### config.mk
export PLATFORM = asap7
export DESIGN_NAME = ahb_slave_mux_code
export DESIGN_NICKNAME = d
export VERILOG_FILES = /design/src/rtl/ahb_code_pkg.sv /design/src/rtl/ahb_default_slave.sv /design/src/rtl/ahb_slave_mux_code.sv
export SDC_FILE = /design/constraint.sdc
export NUM_CORES = 1
export LEC_CHECK = 0
export BUFFER_PORTS_ARGS = -buffer_cell BUFx3_ASAP7_75t_R
export CORE_MARGIN = 2.5
export CORE_UTILIZATION = 30
export CORNER = TC
export DETAILED_ROUTE_END_ITERATION = 16
export GPL_TIMING_DRIVEN = 0
export MAX_ROUTING_LAYER = M5
export PLACE_DENSITY = 0.81
export REMOVE_ABC_BUFFERS = 1
export SLEW_MARGIN = 20
export SYNTH_ARGS = -nofsm -noshare
export SYNTH_HDL_FRONTEND = slang
export SYNTH_SLANG_ARGS = --single-unit
### constraint.sdc
# times in ps, capacitances in fF
create_clock -name HCLK -period 225 [get_ports HCLK]
set_input_delay 45 -clock HCLK [delete_from_list [all_inputs] [get_ports HCLK]]
set_output_delay 45 -clock HCLK [all_outputs]
set_load 1 [all_outputs]
### src/rtl/ahb_code_pkg.sv
// Shared encodings for the code-region AHB-Lite response path:
// transfer types, response codes and default-slave FSM states.
package ahb_code_pkg;

    localparam logic [1:0] HTRANS_IDLE   = 2'b00;
    localparam logic [1:0] HTRANS_BUSY   = 2'b01;
    localparam logic [1:0] HTRANS_NONSEQ = 2'b10;
    localparam logic [1:0] HTRANS_SEQ    = 2'b11;

    localparam logic HRESP_OKAY  = 1'b0;
    localparam logic HRESP_ERROR = 1'b1;

    localparam logic [1:0] DS_IDLE = 2'b00;
    localparam logic [1:0] DS_ERR1 = 2'b01;
    localparam logic [1:0] DS_ERR2 = 2'b10;

endpackage

### src/rtl/ahb_default_slave.sv
// Default slave for unmapped code-region accesses: zero-wait OKAY for
// IDLE/BUSY, two-cycle ERROR for NONSEQ/SEQ.
module ahb_default_slave
    import ahb_code_pkg::*;
(
    input  logic       HCLK,
    input  logic       HRESETn,
    input  logic       HSEL,
    input  logic [1:0] HTRANS,
    input  logic       HREADY,
    output logic       HREADYOUT,
    output logic       HRESP
);

    logic [1:0] state_q;
    logic [1:0] state_d;
    logic       accept;

    assign accept = HSEL && HREADY &&
                    ((HTRANS == HTRANS_NONSEQ) || (HTRANS == HTRANS_SEQ));

    // NOTE: state_d gets a default before the case so no path leaves it unassigned (no latch).
    always_comb begin
        state_d = state_q;
        case (state_q)
            DS_IDLE: if (accept) state_d = DS_ERR1;
            DS_ERR1: state_d = DS_ERR2;
            DS_ERR2: state_d = accept ? DS_ERR1 : DS_IDLE;
            default: state_d = DS_IDLE;
        endcase
    end

    // NOTE: sequential state uses non-blocking assignments so all flops update together.
    always_ff @(posedge HCLK or negedge HRESETn) begin
        if (!HRESETn) begin
            state_q <= DS_IDLE;
        end else begin
            state_q <= state_d;
        end
    end

    assign HREADYOUT = (state_q != DS_ERR1);
    assign HRESP     = (state_q == DS_IDLE) ? HRESP_OKAY : HRESP_ERROR;

endmodule

### src/rtl/ahb_slave_mux_code.sv
// Code-region AHB-Lite data-phase response mux: registers address-phase
// selects and routes the owning slave's HRDATA/HREADYOUT/HRESP to the master.
module ahb_slave_mux_code
    import ahb_code_pkg::*;
#(
    parameter int NPORT = 1,
    parameter int DW    = 32
) (
    input  logic                HCLK,
    input  logic                HRESETn,
    input  logic [NPORT-1:0]    HSEL,
    input  logic                HSEL_DefSlave,
    input  logic [1:0]          HTRANS,
    input  logic [NPORT*DW-1:0] HRDATA_S,
    input  logic [NPORT-1:0]    HREADYOUT_S,
    input  logic [NPORT-1:0]    HRESP_S,
    output logic [DW-1:0]       HRDATA,
    output logic                HREADY,
    output logic                HRESP
);

    logic [NPORT-1:0] sel_q;
    logic [NPORT-1:0] sel_d;
    logic [NPORT-1:0] hsel_prio;
    logic             def_q;
    logic             def_d;
    logic             def_sel;
    logic             ds_hreadyout;
    logic             ds_hresp;

    // Lowest set HSEL bit wins; any real slave select masks the default slave.
    assign hsel_prio = HSEL & (~HSEL + NPORT'(1));
    assign def_sel   = HSEL_DefSlave && !(|HSEL);

    assign sel_d = HREADY ? hsel_prio : sel_q;
    assign def_d = HREADY ? def_sel   : def_q;

    always_ff @(posedge HCLK or negedge HRESETn) begin
        if (!HRESETn) begin
            sel_q <= '0;
            def_q <= 1'b0;
        end else begin
            sel_q <= sel_d;
            def_q <= def_d;
        end
    end

    ahb_default_slave u_default_slave (
        .HCLK      (HCLK),
        .HRESETn   (HRESETn),
        .HSEL      (def_sel),
        .HTRANS    (HTRANS),
        .HREADY    (HREADY),
        .HREADYOUT (ds_hreadyout),
        .HRESP     (ds_hresp)
    );

    always_comb begin
        HRDATA = '0;
        HREADY = 1'b1;
        HRESP  = HRESP_OKAY;
        if (|sel_q) begin
            for (int i = NPORT - 1; i >= 0; i--) begin
                if (sel_q[i]) begin
                    HRDATA = HRDATA_S[i*DW +: DW];
                    HREADY = HREADYOUT_S[i];
                    HRESP  = HRESP_S[i];
                end
            end
        end else if (def_q) begin
            HREADY = ds_hreadyout;
            HRESP  = ds_hresp;
        end
    end

endmodule

==> metrics.md, run 1 <==
| Metric | Value |
|---|---|
| Worst clock skew on the final layout | `1.55 ps` |
| Dominant delay contributor by cell family on the critical path | `flip-flops` |
| Placed wire-length estimate after detailed placement | `between 300 and 400 microns` |
| Cell area reported after detailed placement | `13.1 sq um` |
| MaxCap Viol Count | `0` |
| Sort of element at the end of the critical path | `output pin` |
| Buf/Inv on CP | `1` |
| Hold Worst Slack | `about 15 ps` |
| Clock tree from TritonCTS | `done` |
| Via-to-Cell Ratio | `between 5 and 6` |
| M2 wire length | `204 microns` |
| Post-route clock period utilization | `1.11` |
| Crit path largest cell delay | `around 76 ps` |
| Post-layout worst setup margin | `-24.2 ps` |
| Flip-flop and latch count after synthesis | `4` |
| Count of final hold-check violations | `0` |
| Total core area | `about 18 sq um` |
| Remaining global-route overflow | `0` |
| Port bufs | `72` |
| Cell at the root of the clock tree | `BUFx2` |
| Area added between synthesis and finish | `174%` |
| Fillcell total | `57` |
| Proportion of layout cells with a drive suffix above 1 | `0.872` |
| Worst slew pin tran | `around 54 ps` |
| Number of detailed-route iterations in the first pass | `2` |
| Largest area contributor in the synthesized netlist | `AND2x2` |
| Number of endpoints failing setup at the final stage | `34` |
| Relative max-transition margin | `0.832` |
| Clock-pin transition on the worst setup and hold timing paths | `10 ps` |
| Total leakage power | `approximately 0.018 uW` |
| Deepest clock path buffer count | `2` |
| Sequential area share after synthesis | `0.252` |
| Final wirelength | `around 470 microns` |
| Worst voltage drop across the vdd grid | `between 2000 and 2500 uV` |
| Pin count of the biggest net entering global routing | `10` |
| Portion of synthesized cell area occupied by the leading cell type | `0.481` |
| FFs w/ async S/R, synth | `1.00` |
| Type of the worst min-delay path | `in -> async` |
| # clock sinks | `4` |
| Commonest cells post-synth | `33 x AND2x2, 5 x INVx1, 4 x DFFASRHQNx1` |
| Final critical delay including setup and external delays | `~250 ps` |
| Syn. warnings | `1` |
| Startpoint class of the critical path | `register` |
| Final instance area | `around 16 sq um` |
| Clock latency on the worst-skew pair | `35 ps` |
| Max Clock Freq | `~4000 MHz` |
| Final slew viol count | `0` |
| Worst EP required | `between 150 and 200 ps` |
| Area contributors post-synth | `AND2x2 48%, DFFASRHQNx1 25%, OA211x2 3.9%, BUFx2 3.6%, INVx1 3.6%` |
| Distinct cell type count of the synthesized netlist | `15` |
| Cell Pwr Density | `~7500 mW/mm^2` |
| Critical-path cell with the highest stage delay | `DFFASRHQNx1` |
| Wire length of the first global-routing pass | `a little over 600 microns` |
| Outcome | `finished, violations left` |
| Violated checks | `negative setup slack` |
| Biggest fanout along the worst timing path | `5` |
| Cell with the most instances after synthesis | `AND2x2` |
| # rows | `15` |
| Total number of H-tree levels | `1` |
| DRC viols | `0` |
| Final weighted congestion in routability-driven placement | `around 0.57` |
| Aggregate global-route resource usage | `0.0771` |
| Post-synth top flop | `DFFASRHQNx1` |
| Via count of the first global-routing pass | `approximately 830` |
| Cells after synthesis | `58` |
| Unrepaired setup endpoints after global routing | `true` |
| CTS Buf Count | `3` |
| Starting density of the core | `0.335` |
| Die width | `between 9 and 10 microns` |
| Number of antenna cells inserted | `0` |
| I/O pin count | `74` |
| Routed wire length on M3 | `139 microns` |
| Cell breakdown of the critical path | `OA211x2 -> AO21x1 -> BUFx3` |
| Post-DR wirelength/cell | `roughly 2.7 microns` |
| Total number of vias | `around 920` |
| Post-route ant nets | `0` |
| Synthesized area per cell | `between 0.1 and 0.15 sq um` |
| Amount of wire on M4 after detailed routing | `between 90 and 100 microns` |
| Cell area after technology mapping | `approximately 6 sq um` |
| Floorplan die height | `approximately 9.5 microns` |
| Area of the die | `89.8 sq um` |
| DRT iter0 DRCs | `8` |
| Number of nets in the finished design | `~180` |
| Crit Path Class | `reg -> out` |
| Arr. time, crit path | `204 ps` |
==> sequential cells by signal, summed over array words and instances (netlist names) <==
register	flops
u_default_slave.state_q	2
sel_q	1
def_q	1
==> stage by stage <==
| step | power (uW) | std cells | util | worst slack [ps] | TNS (ps) |
|---|---|---|---|---|---|
| 2_1_floorplan | 39.8 | 58 | - | 27.4 | 0 |
| 3_3_place_gp | 77.6 | 160 | 0.730 | -2.81 | -73.1 |
| 3_5_place_dp | 78.1 | 160 | 0.730 | -4.88 | -120 |
| 4_1_cts | 121 | 170 | 0.901 | -20.4 | -447 |
| 5_1_grt | 128 | 171 | 0.918 | -29.1 | -718 |
| 6_report | 124 | 171 | 0.918 | -24.2 | -542 |
==> what timing repair did <==
action	4_1_cts	5_1_grt
resized for setup	48	5
hold buffers	0	1
endpoints found under the hold margin	0	4
pin swaps	4	4
gates cloned	4	0
endpoints found under the setup margin	34	34
setup buffers	3	0
==> where the power goes <==
group          leakage, uW  switching (uW)  internal (uW)
registers         0.000645            1.26           16.1
clock network     0.000205            8.44           13.4
logic               0.0169            28.5           56.2
total               0.0177            38.2           85.7
==> final timing paths <==
check                                              to                  startpoint  cells after the start  slack, ps
max                                             HRESP                       sel_q                      3        -24
min                                             sel_q                     HRESETn                      2         15
max reg2reg                                     def_q                       sel_q                      4         19
min reg2reg                u_default_slave.state_q[0]  u_default_slave.state_q[0]                      1         64
max in group asynchronous  u_default_slave.state_q[1]                     HRESETn                      2        195
min in group HCLK          u_default_slave.state_q[0]                   HTRANS[1]                      2         26
==> cells in the final DEF (no fill, tap or decap), types with 2 or more instances in the layout <==
cell	instances
DFFASRHQNx1	4
BUFx6f	21
AND2x4	19
BUFx2	4
OA211x2	2
TIEHIx1	4
INVx1	5
INVx6	3
AND2x2	14
BUFx3	54
==> worst register-to-register path, stage by stage (launching register included) <==
cell	delay [ps]
DFFASRHQNx1	76
BUFx6f	35
BUFx3	23
OA211x2	32
OR3x2	34
==> routing by layer <==
| metal | vias up | part of all wire | GRT usage |
|---|---|---|---|
| M7 | - | 0 | - |
| M6 | 0 | 0 | - |
| M5 | 0 | 0.058 | 0.0203 |
| M4 | 20 | 0.20 | 0.0489 |
| M3 | 97 | 0.30 | 0.0796 |
| M2 | 465 | 0.44 | 0.147 |
| M1 | 337 | - | - |
==> logic make-up (layout without fill, tap and decap cells) <==
kind of cell / count (synthesis) / after routing / share of synthesized area
and+or+nand+nor: 38 / 38 / 0.558
buffers and inverters: 10 / 90 / 0.0922
AOI/OAI and AO/OA: 5 / 5 / 0.0898
DFF: 4 / 4 / 0.252
other: 1 / 4 / 0.00728
==> cell type report <==
cell class	instances	area (sq um)	share of cell area
repair buffers	76	7.86	0.477
repair inverters	4	0.408	0.0248
clock buffers	3	0.219	0.0133
tie cells	4	0.175	0.0106
well taps	30	0.875	0.0531
inverters	7	0.394	0.0239
multi-input cells	43	5.02	0.305
flip-flops and latches	4	1.52	0.0921
Power figures use the tool's default switching activity.
==> run 2: changes to the inputs <==
- CELL_PAD_IN_SITES_DETAIL_PLACEMENT: unset -> 0
- CELL_PAD_IN_SITES_GLOBAL_PLACEMENT: unset -> 2
- CORE_UTILIZATION: 30 -> 13
==> run 2 against run 1 <==
  * Critical path type unchanged
  * Sequential share of layout area is 0.95 points higher
  * Power fell by 15%
  * The flow still finishes with violations (negative setup slack)
  * Register-to-register slack better by 9 ps
  * Largest cell class unchanged
  * Critical path depth increased by 1
  * Fmax is 5.4% higher
  * Worst setup slack better by 13 ps
  * Critical endpoint unchanged
  * Global-route usage down 4.0 points
==> metrics.md, run 2 (synthesis gave the netlist of run 1 again) <==
| Metric | Value |
|---|---|
| Outcome | `finished, violations left` |
| Violated checks | `negative setup slack` |
| Total net switching power | `31.6 uW` |
| Post-layout worst setup margin | `-11.5 ps` |
| Worst EP required | `~180 ps` |
| Number of nets in the finished design | `183` |
| Worst clock skew on the final layout | `1.15 ps` |
| Final critical delay including setup and external delays | `between 200 and 250 ps` |
| Startpoint class of the critical path | `register` |
| Clock tree from TritonCTS | `done` |
| Highest-count cells in the layout ignoring fill and taps | `73 x BUFx3, 33 x AND2x2` |
| Clock latency on the worst-skew pair | `approximately 34 ps` |
| Sequential share of power | `0.160` |
| Final weighted congestion in routability-driven placement | `0.556` |
| Setup WS pre-CTS | `-8.14 ps` |
| Area added between synthesis and finish | `148%` |
| Arr. time, crit path | `roughly 190 ps` |
| Post-route clock period utilization | `1.05` |
| Pint | `roughly 74 uW` |
| Biggest register | `u_default_slave.state_q` |
| Total core area | `about 44 sq um` |
| MaxCap Viol Count | `0` |
| Floorplan die height | `about 12 microns` |
| Area of the die | `139 sq um` |
| Cell breakdown of the critical path | `BUFx6f -> OA211x2 -> AO21x1 -> BUFx3` |
| Final slew viol count | `0` |
| Via count of the first global-routing pass | `about 770` |
| Aggregate global-route resource usage | `0.0367` |
| Cell at the root of the clock tree | `BUFx2` |
| Clock power frac | `0.203` |
| Max FFs per register | `2` |
| Setup TNS | `-174 ps` |
| Worst voltage drop across the vdd grid | `roughly 930 uV` |
| Logic gate share of total power | `0.637` |
| Placed wire-length estimate after detailed placement | `320 microns` |
| Count of final hold-check violations | `0` |
| Number of detailed-route iterations in the first pass | `2` |
| Proportion of total power due to net switching | `0.299` |
| Number of antenna cells inserted | `0` |
| Worst slew pin tran | `about 32 ps` |
| DRC viols | `0` |
| RR Startpoint | `sel_q` |
| Most common cell after layout, fill and taps aside | `BUFx3` |
| Regs by FF count | `u_default_slave.state_q: 2 flops, def_q: 1 flops, sel_q: 1 flops` |
| Unrepaired setup endpoints after global routing | `true` |
| Deepest clock path buffer count | `2` |
| Crit path largest cell delay | `58 ps` |
| Critical-path cell with the highest stage delay | `DFFASRHQNx1` |
| Total number of vias | `approximately 800` |
| Total area of sequential cells | `~1.5 sq um` |
| Crit Path Class | `reg -> out` |
| Wire length of the first global-routing pass | `~470 microns` |
| Fin util | `0.341` |
| Post-route ant nets | `0` |
| Total area of multi-input combinational cells | `about 3.9 sq um` |
| Type of the worst min-delay path | `in -> async` |
| Port bufs | `72` |
| Critical path origin | `sel_q` |
| Total number of H-tree levels | `1` |
| Final wirelength | `~360 microns` |
| Proportion of layout cells with a drive suffix above 1 | `0.879` |
| Starting density of the core | `0.137` |
| Relative max-transition margin | `0.899` |
| Remaining global-route overflow | `0` |
| CTS Buf Count | `3` |
| # clock sinks | `4` |
| Cell Count, Final, Fillers Out | `~190` |
| Cell Pwr Density | `about 7000 mW/mm^2` |
| Die width | `roughly 12 microns` |
| Pin count of the biggest net entering global routing | `18` |
| Clock-pin transition on the worst setup and hold timing paths | `approximately 9.5 ps` |
| Via-to-Cell Ratio | `about 4.3` |
| Sort of element at the end of the critical path | `output pin` |
| Post-DR wirelength/cell | `1.89 microns` |
| Placed cell count | `178` |
| Total leakage power | `between 0.01 and 0.015 uW` |
| # rows | `24` |
| Number of endpoints failing setup at the final stage | `34` |
| Max Clock Freq | `roughly 4200 MHz` |
| Biggest fanout along the worst timing path | `4` |
| Fillcell total | `about 220` |
| DRT iter0 DRCs | `14` |
| I/O pin count | `74` |
==> run 2: changes by cell type in the layout (fill, tap and decap cells not counted) <==
cell    previous run  this run
AND2x2            14        33
AND2x4            19         0
BUFx3             54        73
BUFx6f            21         3
INVx6              3         1
INVx8              0         2
INVx1              5         4
INVx2              1         2
INVx3              1         0
==> run 2: worst paths after layout <==
path	to	slack (ps)	cells after the start
min	def_q	16	2
max	HRESP	-11	4
max in group asynchronous	sel_q	194	2
max reg2reg	def_q	28	5
min in group HCLK	u_default_slave.state_q[0]	27	2
min reg2reg	u_default_slave.state_q[0]	67	1
==> run 2: through the flow <==
stage	total power (uW)	hold WS [ps]	cell area, sq um
after detailed placement	78.0	38.1	13.6
after global placement	77.7	38.0	13.6
after floorplan	39.8	23.8	5.92
final	106	16.5	14.9
after global routing	111	15.1	14.9
after CTS	102	0.316	14.2
==> run 2: metal layers <==
metal  wire [microns]  vias up  part of all wire  GRT usage
M1                  -      337                 -          -
M2                102      360              0.28     0.0422
M6                  0        0                 0          -
M5                 59        0              0.16     0.0245
M3                122       80              0.34     0.0451
M7                  0        -                 0          -
M4                 72       45              0.20     0.0312
==> run 2: cell type report <==
| cell class | instances | area share |
|---|---|---|
| repair buffers | 77 | 0.462 |
| repair inverters | 3 | 0.0244 |
| tie cells | 4 | 0.0117 |
| well taps | 48 | 0.0938 |
| multi-input cells | 43 | 0.262 |
| flip-flops and latches | 4 | 0.102 |
| clock buffers | 3 | 0.0147 |
| inverters | 7 | 0.0293 |
==> run 2: power by group through the flow <==
stage / Combinational (uW) / Clock (uW) / Sequential, uW
floorplan: 22.4 / 0 / 17.4
global placement: 60.1 / 0 / 17.5
detailed placement: 60.4 / 0 / 17.6
CTS: 63.3 / 21.9 / 16.9
global route: 71.1 / 23.3 / 17.0
finish: 67.4 / 21.5 / 16.9
==> run 2: timing repair <==
action | in CTS | in global routing
setup endpoints to repair | 34 | 34
gates resized for setup | 2 | 13
hold endpoints to repair | 0 | 4
setup buffers | 2 | 2
pin swaps | 1 | 1
gates cloned | 1 | 2
hold buffers | 0 | 1
==> run 2: worst max-delay path: cells and delay by family (launching register included) <==
kind,cells,cell delay (ps)
compound gates,2,57
flops,1,58
buf+inv,2,42
==> run 3: changes to the inputs <==
- ABC_AREA: unset -> 1
- CORE_UTILIZATION: 13 -> 14
==> run 3 against run 2 <==
  * The run still ends with negative setup slack unresolved
  * Clock power hardly changed
  * Synthesized cell count is 5.2% higher
  * Combinational power is 21% higher
  * Routed wire length is 3.1% lower
  * Power up 15%
  * Hold slack improved by 0.59 ps
  * Die area increased by 0.82%
  * Via count decreased by 1.6%
  * Non-clock buffer count increased by 2
  * Synthesized area rose by 9.2%
  * Critical path depth up 1
  * Critical path type unchanged
  * Largest cell class unchanged
  * Largest power group unchanged
==> metrics.md, run 3 <==
| Metric | Value |
|---|---|
| Unrepaired setup endpoints after global routing | `true` |
| Starting density of the core | `0.149` |
| Flip-flop and latch count after synthesis | `4` |
| # clock sinks | `4` |
| MaxCap Viol Count | `0` |
| Proportion of layout cells with a drive suffix above 1 | `0.861` |
| Highest-count cells in the layout ignoring fill and taps | `77 x BUFx3, 33 x AND2x2, 4 x BUFx2, 4 x DFFASRHQNx1, 4 x TIEHIx1` |
| Cell area after technology mapping | `about 6.6 sq um` |
| Post-route clock period utilization | `1.02` |
| Final wirelength | `347 microns` |
| Sort of element at the end of the critical path | `output pin` |
| Biggest register | `u_default_slave.state_q` |
| Area of the die | `around 140 sq um` |
| Max Clock Freq | `4340 MHz` |
| Wire length of the first global-routing pass | `~480 microns` |
| I/O pin count | `74` |
| Deepest clock path buffer count | `2` |
| Clock latency on the worst-skew pair | `approximately 34 ps` |
| Fillcell total | `216` |
| Routed wire length on M3 | `approximately 120 microns` |
| Placed wire-length estimate after detailed placement | `between 300 and 400 microns` |
| Number of antenna cells inserted | `0` |
| Clock tree from TritonCTS | `done` |
| Outcome | `finished, violations left` |
| Final slew viol count | `0` |
| DRT iter0 DRCs | `12` |
| Die width | `between 10 and 15 microns` |
| Biggest fanout along the worst timing path | `4` |
| # rows | `24` |
| Floorplan die height | `around 12 microns` |
| Commonest cells post-synth | `33 x AND2x2, 5 x INVx1, 4 x DFFASRHQNx1, 4 x NAND2x1, 3 x BUFx3` |
| Dominant delay contributor by cell family on the critical path | `flip-flops` |
| Port bufs | `a little over 70` |
| Synthesized area per cell | `0.108 sq um` |
| Worst voltage drop across the vdd grid | `~1000 uV` |
| Total area of sequential cells | `between 1.5 and 2 sq um` |
| RR Startpoint | `sel_q` |
| Area contributors post-synth | `AND2x2 44%, DFFASRHQNx1 23%, NAND2x1 5.3%, BUFx3 4.0%, AOI21x1 3.6%` |
| M2 wire length | `just under 100 microns` |
| DRC viols | `0` |
| Post-DR wirelength/cell | `~1.8 microns` |
| Remaining global-route overflow | `0` |
| Clock-pin transition on the worst setup and hold timing paths | `between 9 and 10 ps` |
| Via-to-Cell Ratio | `roughly 4.2` |
| Arr. time, crit path | `around 190 ps` |
| Number of detailed-route iterations in the first pass | `2` |
| Critical-path cell with the highest stage delay | `DFFASRHQNx1` |
| Max FFs per register | `2` |
| Amount of wire on M4 after detailed routing | `~74 microns` |
| Violated checks | `negative setup slack` |
| Setup TNS | `-7.76 ps` |
| Worst clock skew on the final layout | `1.23 ps` |
| Total number of H-tree levels | `1` |
| Aggregate global-route resource usage | `0.0375` |
| Cell with the most instances after synthesis | `AND2x2` |
| Number of nets in the finished design | `186` |
| Buf/Inv on CP | `3` |
| Syn. warnings | `1` |
| Number of endpoints failing setup at the final stage | `2` |
| Sequential area share after synthesis | `0.231` |
| Fin util | `0.347` |
| Final critical delay including setup and external delays | `roughly 230 ps` |
| CTS Buf Count | `3` |
| Final instance area | `between 15 and 20 sq um` |
| Post-synth top flop | `DFFASRHQNx1` |
| Cell at the root of the clock tree | `BUFx2` |
| Type of the worst min-delay path | `in -> async` |
| Hold Worst Slack | `approximately 17 ps` |
| Total leakage power | `0.0145 uW` |
| Worst slew pin tran | `a little under 50 ps` |
| Total area of multi-input combinational cells | `roughly 4.5 sq um` |
| Cells after synthesis | `61` |
| Pin count of the biggest net entering global routing | `18` |
| Post-layout worst setup margin | `-5.28 ps` |
| Crit Path Class | `reg -> out` |
| Worst EP required | `~180 ps` |
| Register-to-register setup slack | `roughly 24 ps` |
| Relative max-transition margin | `0.845` |
| Cell breakdown of the critical path | `BUFx6f -> NAND2x2 -> INVx2 -> AO22x2 -> BUFx3` |
| PnR Total Power | `roughly 120 uW` |
| Cell area reported after detailed placement | `14.1 sq um` |
| FFs w/ async S/R, synth | `1.00` |
| Total core area | `44.1 sq um` |
| Portion of synthesized cell area occupied by the leading cell type | `0.440` |
| Largest area contributor in the synthesized netlist | `AND2x2` |
| Startpoint class of the critical path | `register` |
| Area added between synthesis and finish | `133%` |
| Post-route ant nets | `0` |
| Distinct cell type count of the synthesized netlist | `15` |
| Via count of the first global-routing pass | `829` |
| Crit path largest cell delay | `~58 ps` |
| Cell Pwr Density | `between 7000 and 8000 mW/mm^2` |
| Endpoint of the most critical register-to-register path | `u_default_slave.state_q[0]` |
| Most common cell after layout, fill and taps aside | `BUFx3` |
| Total number of vias | `809` |
| Count of final hold-check violations | `0` |
| Regs by FF count | `u_default_slave.state_q: 2 flops, def_q: 1 flops, sel_q: 1 flops` |
| Final weighted congestion in routability-driven placement | `between 0.5 and 0.6` |
| Worst Reg2Reg Path Length in Cells | `7` |
## run 3: cell count changes after synthesis, sizes merged, moves of 2 or more
cell and change:
NAND2 +4, OA211 -2, OAI21 +2, OR3 -2
## run 3: area by class of cell
| type | count | area share |
|---|---|---|
| Clock buffer | 3 | 0.0143 |
| Sequential cell | 4 | 0.0992 |
| Timing Repair Buffer | 79 | 0.455 |
| Inverter | 7 | 0.0267 |
| Tap cell | 48 | 0.0916 |
| Multi-Input combinational cell | 46 | 0.296 |
| Timing Repair inverter | 1 | 0.00573 |
| Tie cell | 4 | 0.0115 |
## run 3: logic make-up (layout without fill, tap and decap cells)
logic type | after synthesis | count (layout) | share of synthesized area
compound gates | 5 | 5 | 0.0911
buf+inv | 10 | 90 | 0.0933
flops | 4 | 4 | 0.231
other cells | 1 | 4 | 0.00667
simple gates | 41 | 41 | 0.578
## run 3: where the power goes
part	total [uW]	internal (uW)	switching, uW
Sequential	18.7	17.2	1.45
Combinational	81.8	51.9	29.9
Clock	21.2	13.4	7.78
Total	122	82.4	39.1
## run 3: how the worst max path moves through the flow
stage | slack, ps | to | startpoint | depth (start not counted)
5_1_grt | -9 | HRESP | sel_q | 5
6_report | -5 | HRESP | sel_q | 5
3_5_place_dp | -52 | HRESP | sel_q | 3
3_3_place_gp | -50 | HRESP | sel_q | 3
4_1_cts | -5 | HRESP | sel_q | 5
2_1_floorplan | -11 | HRESP | sel_q | 2
## run 3: per-stage QoR
stage / cells / setup slack (ps)
6_report: 192 / -5.28
5_1_grt: 192 / -8.93
4_1_cts: 190 / -5.49
3_5_place_dp: 181 / -51.5
3_3_place_gp: 181 / -49.8
2_1_floorplan: 61 / -11.1
## run 3: repair_timing
item / CTS / global route
endpoints found under the setup margin: 34 / 34
gates cloned: 1 / 0
gates resized for setup: 8 / 1
pin swaps: 3 / 0
endpoints found under the hold margin: 0 / 4
setup buffers: 5 / 1
hold buffers: 0 / 1
## run 3: per-layer routing
metal	global-route usage	share of wire
M6	-	0
M4	0.0283	0.21
M2	0.0467	0.29
M7	-	0
M3	0.0487	0.35
M5	0.0210	0.14
## run 3: worst register-to-register path, stage by stage, from the launching register on
cell         delay [ps]
DFFASRHQNx1          57
BUFx6f               24
BUFx3                21
NOR2x2               11
BUFx3                19
INVx1                16
OAI21x1              20
NOR3x1               14
